`src/rtl/sid_write_arbiter.sv`:
```
// Two-requester round-robin write arbiter driving the SID register port
// with a timed setup / strobe / hold sequence and a one-cycle completion ack.
module sid_write_arbiter #(
  parameter int unsigned SETUP_CYC  = 1,
  parameter int unsigned STROBE_CYC = 1,
  parameter int unsigned HOLD_CYC   = 1
) (
  input  logic       clk,
  input  logic       rst,
  input  logic       req0,
  input  logic       req1,
  input  logic [2:0] addr0,
  input  logic [2:0] addr1,
  input  logic [1:0] voice0,
  input  logic [1:0] voice1,
  input  logic [7:0] data0,
  input  logic [7:0] data1,
  output logic       ack0,
  output logic       ack1,
  output logic [2:0] bus_addr,
  output logic [1:0] bus_voice,
  output logic [7:0] bus_data,
  output logic       bus_we,
  output logic       busy,
  output logic       grant_id
);

  localparam int unsigned PHASE_W     = 4;
  localparam logic [PHASE_W-1:0] SETUP_LAST  = PHASE_W'(SETUP_CYC - 1);
  localparam logic [PHASE_W-1:0] STROBE_LAST = PHASE_W'(STROBE_CYC - 1);
  localparam logic [PHASE_W-1:0] HOLD_LAST   = PHASE_W'(HOLD_CYC - 1);

  typedef enum logic [2:0] {
    IDLE   = 3'd0,
    SETUP  = 3'd1,
    STROBE = 3'd2,
    HOLD   = 3'd3,
    DONE   = 3'd4
  } state_t;

  state_t             state;
  logic [PHASE_W-1:0] phase;
  logic               rr_next;   // requester preferred on the next contention
  logic               pick1_c;

  // Requester 1 wins when it asks alone, or when both ask and it is its turn.
  assign pick1_c = req1 & (~req0 | rr_next);

  // Write sequencer; every output is a register so bus_we and the acks are glitch-free.
  always_ff @(posedge clk or posedge rst) begin
    if (rst) begin
      state     <= IDLE;
      phase     <= '0;
      rr_next   <= 1'b0;
      grant_id  <= 1'b0;
      bus_addr  <= '0;
      bus_voice <= '0;
      bus_data  <= '0;
      bus_we    <= 1'b0;
      busy      <= 1'b0;
      ack0      <= 1'b0;
      ack1      <= 1'b0;
    end else begin
      ack0 <= 1'b0;
      ack1 <= 1'b0;
      case (state)
        IDLE: begin
          if (req0 | req1) begin
            grant_id  <= pick1_c;
            rr_next   <= ~pick1_c;
            bus_addr  <= pick1_c ? addr1  : addr0;
            bus_voice <= pick1_c ? voice1 : voice0;
            bus_data  <= pick1_c ? data1  : data0;
            busy      <= 1'b1;
            phase     <= '0;
            state     <= SETUP;
          end
        end
        SETUP: begin
          if (phase == SETUP_LAST) begin
            phase  <= '0;
            bus_we <= 1'b1;
            state  <= STROBE;
          end else begin
            phase <= phase + PHASE_W'(1);
          end
        end
        STROBE: begin
          if (phase == STROBE_LAST) begin
            phase  <= '0;
            bus_we <= 1'b0;
            state  <= HOLD;
          end else begin
            phase <= phase + PHASE_W'(1);
          end
        end
        HOLD: begin
          if (phase == HOLD_LAST) begin
            phase <= '0;
            ack0  <= ~grant_id;
            ack1  <= grant_id;
            state <= DONE;
          end else begin
            phase <= phase + PHASE_W'(1);
          end
        end
        DONE: begin
          // No arbitration here; a held request is picked up in the following IDLE cycle.
          busy  <= 1'b0;
          state <= IDLE;
        end
        default: begin
          phase  <= '0;
          bus_we <= 1'b0;
          busy   <= 1'b0;
          state  <= IDLE;
        end
      endcase
    end
  end

endmodule

```
`config.mk`:
```
export PLATFORM = asap7
export DESIGN_NAME = sid_write_arbiter
export DESIGN_NICKNAME = d
export VERILOG_FILES = /design/src/rtl/sid_write_arbiter.sv
export SDC_FILE = /design/constraint.sdc
export NUM_CORES = 1
export LEC_CHECK = 0
export BUFFER_PORTS_ARGS = -buffer_cell BUFx4_ASAP7_75t_R
export CORE_ASPECT_RATIO = 0.8
export CORE_MARGIN = 1
export CORE_UTILIZATION = 45
export CORNER = WC
export CTS_CLUSTER_SIZE = 14
export DETAILED_ROUTE_END_ITERATION = 10
export GPL_TIMING_DRIVEN = 0
export PLACE_DENSITY = 0.79
export SYNTH_ARGS = -nofsm -noshare
export SYNTH_HDL_FRONTEND = slang
export SYNTH_SLANG_ARGS = --single-unit
```
`constraint.sdc`:
```
# times in ps, capacitances in fF
create_clock -name clk -period 1000 [get_ports clk]
set_clock_uncertainty 10 [all_clocks]
set_input_delay 200 -clock clk [delete_from_list [all_inputs] [get_ports clk]]
set_output_delay 200 -clock clk [all_outputs]
set_load 3 [all_outputs]
```
Word-level counts from Yosys, hierarchy flattened
Cells that the tools add are included.
Storage, ports and cells
  register bits after elaboration: 26
  input bits: 30
  output and inout bits: 18
  word-level logic and storage cells: 58
Operators by class
  add/sub/neg operators: 1
  equal/unequal tests: 8
  multiplexer cells: 20
  bitwise logic cells: 9
  reduce and logical (&&, ||, !) cells: 9
Operator list (number)
  $mux W3: 5
  $pmux W3 S4: 1
  $pmux W4 S3: 1
  $mux W4: 2
  $mux W8: 1
  $ne A2 B2 Y1 const B: 4
  $mux W1: 7
  $eq A3 B2 Y1 const B: 2
  $not A1 Y1: 6
  $reduce_and A2 Y1: 3
  $reduce_or A3 Y1: 2
  $add A4 B1 Y4 const B: 1
  $logic_not A4 Y1: 1
  $reduce_and A4 Y1: 1
  $eq A3 B1 Y1 const B: 1
  $eq A3 B3 Y1 const B: 1
  $logic_not A3 Y1: 1
  $pmux W1 S3: 1
  $reduce_and A3 Y1: 1
  $mux W2: 1
  $or A1 B1 Y1: 2
  $pmux W1 S2: 1
  $and A1 B1 Y1: 1

Depth between registers and ports, before layout
  depth after elaboration: 4
  mapped depth: 6
  mapped depth without buffers: 4

Worst setup path after synthesis
Ideal clock, no wire load.
  kind: input -> register
  start point: input port req0
  end point: register bus_addr[0]
  setup time: 35.0 ps
  arrival: 362.5 ps
  data required time: 955.0 ps
  slack: 592.6 ps
  cell stages on the path: 5
  buffers on the path: 1
  cell sequence: OR2x2 > AND2x4 > INVx2 > BUFx3 > AO222x2
Between the ends
  longest elaborated chain between the ends: 4
  elaborated cells between the ends (all ways): 6
  classes of those cells: 1 x mux; 4 x bitwise; 1 x reduce/logical
RTL lines
  start: declaration: line 10  | input logic req0,
  $not A1 Y1: line 47  | assign pick1_c = req1 & (~req0 | rr_next);
  $or A1 B1 Y1: line 47
  $and A1 B1 Y1: line 47
  $mux W3: line 71  | bus_addr <= pick1_c ? addr1 : addr0;
  end signal: assignment: line 71
  end: declaration: line 20  | output logic [2:0] bus_addr,
Parallel ways exist; a longest one is shown, timed or not.
A chain may end at the register's enable or synchronous reset.

Final worst setup path
  start point: register bus_we
  end point: output port bus_we
RTL lines
  start: declaration: line 23  | output logic bus_we,
  start signal: assignment: line 59  | bus_we <= 1'b0;
  start signal: assignment: line 82  | bus_we <= 1'b1;
  start signal: assignment: line 91  | bus_we <= 1'b0;
No word-level cell between the ends.

==> results_dict.tcl <==
set metrics [dict create \
    run_status "finished clean" \
    largest_net_degree_at_the_start_of_global_routing 14 \
    timing.critical_path.fanout_max 3 \
    share_of_cells_above_drive_strength_1_pct 46.1 \
    ctsResizeCount 0 \
    globalRouteOverflowTotal 0 \
    yosysTopAreaCell "DFFASRHQNx1_ASAP7_75t_R" \
    synth_async_sr_flop_share_pct 100 \
    port_buffers 47 \
    top_level_ports 48 \
    synth_adder_area_share_pct 0 \
    cts_max_level 1 \
    ctsLongestPathBuffers 2 \
    category_of_the_most_critical_setup_path "register to output pin" \
    die_height_um 7.64 \
    data_required_time_of_the_worst_path_ps 790 \
    routabilityCongestion 0.543 \
    endpoint_kind "output pin" \
    final_setup_tns_ps 0 \
    grt_setup_unrepaired "false" \
    cts.reportedPaths.clkPinSlew_ps 61 \
    slew_headroom_pct 63.1 \
    max_cap_violations 0 \
    initial_utilization_pct 47.2 \
    m3_length_um 187 \
    synthesis.area_sq_um 17.9 \
    yosys_reg_bits 26 \
    die_area_sq_um 69.1 \
    synth_top_cell_area_share_pct 55.1 \
    cts.repair_timing.setup_buffer_count 0 \
    cts_root_buf "BUFx2_ASAP7_75t_R" \
    route.m4.wl_um 31 \
    final.min_clock_period_ps 467 \
    crit_share_post_route_pct 46.7 \
    worstSkewPairLatency_ps 72 \
    dr_total_vias 1333 \
    ys.flop_type "DFFASRHQNx1_ASAP7_75t_R" \
    synth_cell_types 25 \
    timing.fmax_mhz 2140 \
    antennaDiodeCount 0 \
    remaining_drc_errors 0 \
    setup_viol 0 \
    setup.reg_to_reg.worst_slack_ps 633 \
    tritoncts.num_buffers 3 \
    synth.top_cells.by_count "INVx1_ASAP7_75t_R, DFFASRHQNx1_ASAP7_75t_R, AO222x2_ASAP7_75t_R, AO21x1_ASAP7_75t_R" \
    post_detailed_route_via_to_cell_ratio 5.77 \
    core_area_sq_um 37.9 \
    grt_pass1_vias 1399 \
    synth_xor_xnor_area_share_pct 0.896 \
    cts_tree "done" \
    sequential_area_share_after_synthesis_pct 55.1 \
    flow.area_growth_from_synthesis_pct 42.3 \
    syn_avg_cell_area_sq_um 0.157 \
    power_density_nw_per_um2 4640 \
    transition_time_at_the_pin_with_the_least_slew_margin_ps 118 \
    drtAntennaViolNets 0 \
    synth_simple_gate_area_share_pct 8.96 \
    dp_hpwl_um 313 \
    yosys.cell_count.top_type "INVx1_ASAP7_75t_R" \
    worst_hold_path_type "register to register" \
    numClockSinks 26 \
    synth.area.top_cells "DFFASRHQNx1_ASAP7_75t_R, AO222x2_ASAP7_75t_R, INVx1_ASAP7_75t_R" \
    synth_comb_area_leader "compound AO/OA/AOI/OAI gates" \
    timing.critical_path.from_type "register" \
    number_of_pins_exceeding_their_max_slew_limit_in_the_final_report 0 \
    ir_worst_vdd_v 0.00132 \
    drt-pass1-iter-count 3 \
    row_count 20 \
    place_worst_setup_slack_ps 534 \
    hold_path_depth 2 \
    layout.nets 223 \
    critPathArrivalTime_ps 257 \
    ys_warn_count 1 \
    die_x_um 9.05 \
    netlist_instances 114 \
    global_route_wire_length_before_repair_um 610 \
    holdBufCountCts 0 \
    leakage_uw 0.266 \
    synth_compound_gate_area_share_pct 23.2 \
    wl_per_cell_um 1.63 \
    grtUsageTotal_pct 7.13 \
    routedLengthm2_um 127 \
    dr.first_iter.drc_count 22 \
    reg2reg_depth 4 \
    final_critical_path_setup_slack_ps 533 \
    timing_hold_violations_final 0 \
    finalWirelength_um 377 \
]
-- cells in the final DEF (no fill, tap or decap), drive strengths merged, types with 2 or more instances in the layout --
cell,instances
BUF,59
INV,30
DFFASRHQN,26
TIEHI,26
AO222,13
AO21,11
AND3,5
AND2,5
OA211,3
OR2,2
OA21,2
AND4,2
-- worst max-delay path, cell delays in order (launching register included) --
cell and delay [ps]:
DFFASRHQNx1_ASAP7_75t_R 110, INVx1_ASAP7_75t_R 30, BUFx4_ASAP7_75t_R 46
-- sequential cells by signal, indices dropped and copies added, names as in the netlist --
| signal | flops |
|---|---|
| bus_addr | 3 |
| bus_voice | 2 |
| phase | 4 |
| bus_we | 1 |
| ack0 | 1 |
| grant_id | 1 |
| rr_next | 1 |
| bus_data | 8 |
| ack1 | 1 |
| state | 3 |
| busy | 1 |
-- layer usage --
metal	track usage, %	share of wire, %	up-vias
M1	-	-	519
M2	13.7	34	702
M4	2.51	8.2	32
M3	15.0	50	80
M7	0	0	-
M6	0	0	0
M5	3.90	8.0	0
-- power by group --
group / internal, uW / leakage (uW) / switching [uW]
registers: 35.6 / 0.0573 / 4.28
logic: 38.3 / 0.206 / 30.8
clock network: 2.44 / 0.00283 / 6.44
-- cells by family (layout without fill, tap and decap cells) --
| logic type | count (synthesis) | count (layout) |
|---|---|---|
| other | 1 | 26 |
| buffers and inverters | 37 | 89 |
| AND/OR/NAND/NOR | 17 | 17 |
| flip-flops | 26 | 26 |
| AO/OA/AOI/OAI | 32 | 32 |
| XOR/XNOR | 1 | 1 |
-- stage by stage --
stage          instances  instance area (sq um)  power [uW]  hold WS (ps)  utilization (%)
2_1_floorplan        139                   19.0        89.1          90.1                -
3_3_place_gp         226                   24.9         108          90.5             65.8
3_5_place_dp         228                   25.2         110          91.8             66.6
4_1_cts              231                   25.5         118          89.8             67.2
5_1_grt              231                   25.5         122          95.5             67.2
6_report             231                   25.5         118          88.8             67.2
-- path summary, 6_finish.rpt --
| kind | startpoint | endpoint |
|---|---|---|
| hold reg to reg | busy$_DFFE_PP0P_ | busy$_DFFE_PP0P_ |
| min in group asynchronous | rst | bus_addr[1]$_DFFE_PP0P_ |
| max in group asynchronous | rst | phase[3]$_DFFE_PP0P_ |
| setup reg to reg | state[1]$_DFFE_PP0P_ | bus_data[6]$_DFFE_PP0P_ |
| setup / recovery | bus_we$_DFFE_PP0P_ | bus_we |
| hold / removal | busy$_DFFE_PP0P_ | busy$_DFFE_PP0P_ |
-- final cells by class --
cell class	instances	area, sq um
multi-input cells	50	5.92
well taps	40	1.17
plain buffers	7	0.744
repair buffers	49	5.09
inverters	30	1.33
fillers	190	12.5
flip-flops and latches	26	9.86
tie cells	26	1.14
clock buffers	3	0.219
Power figures use the tool's default switching activity.
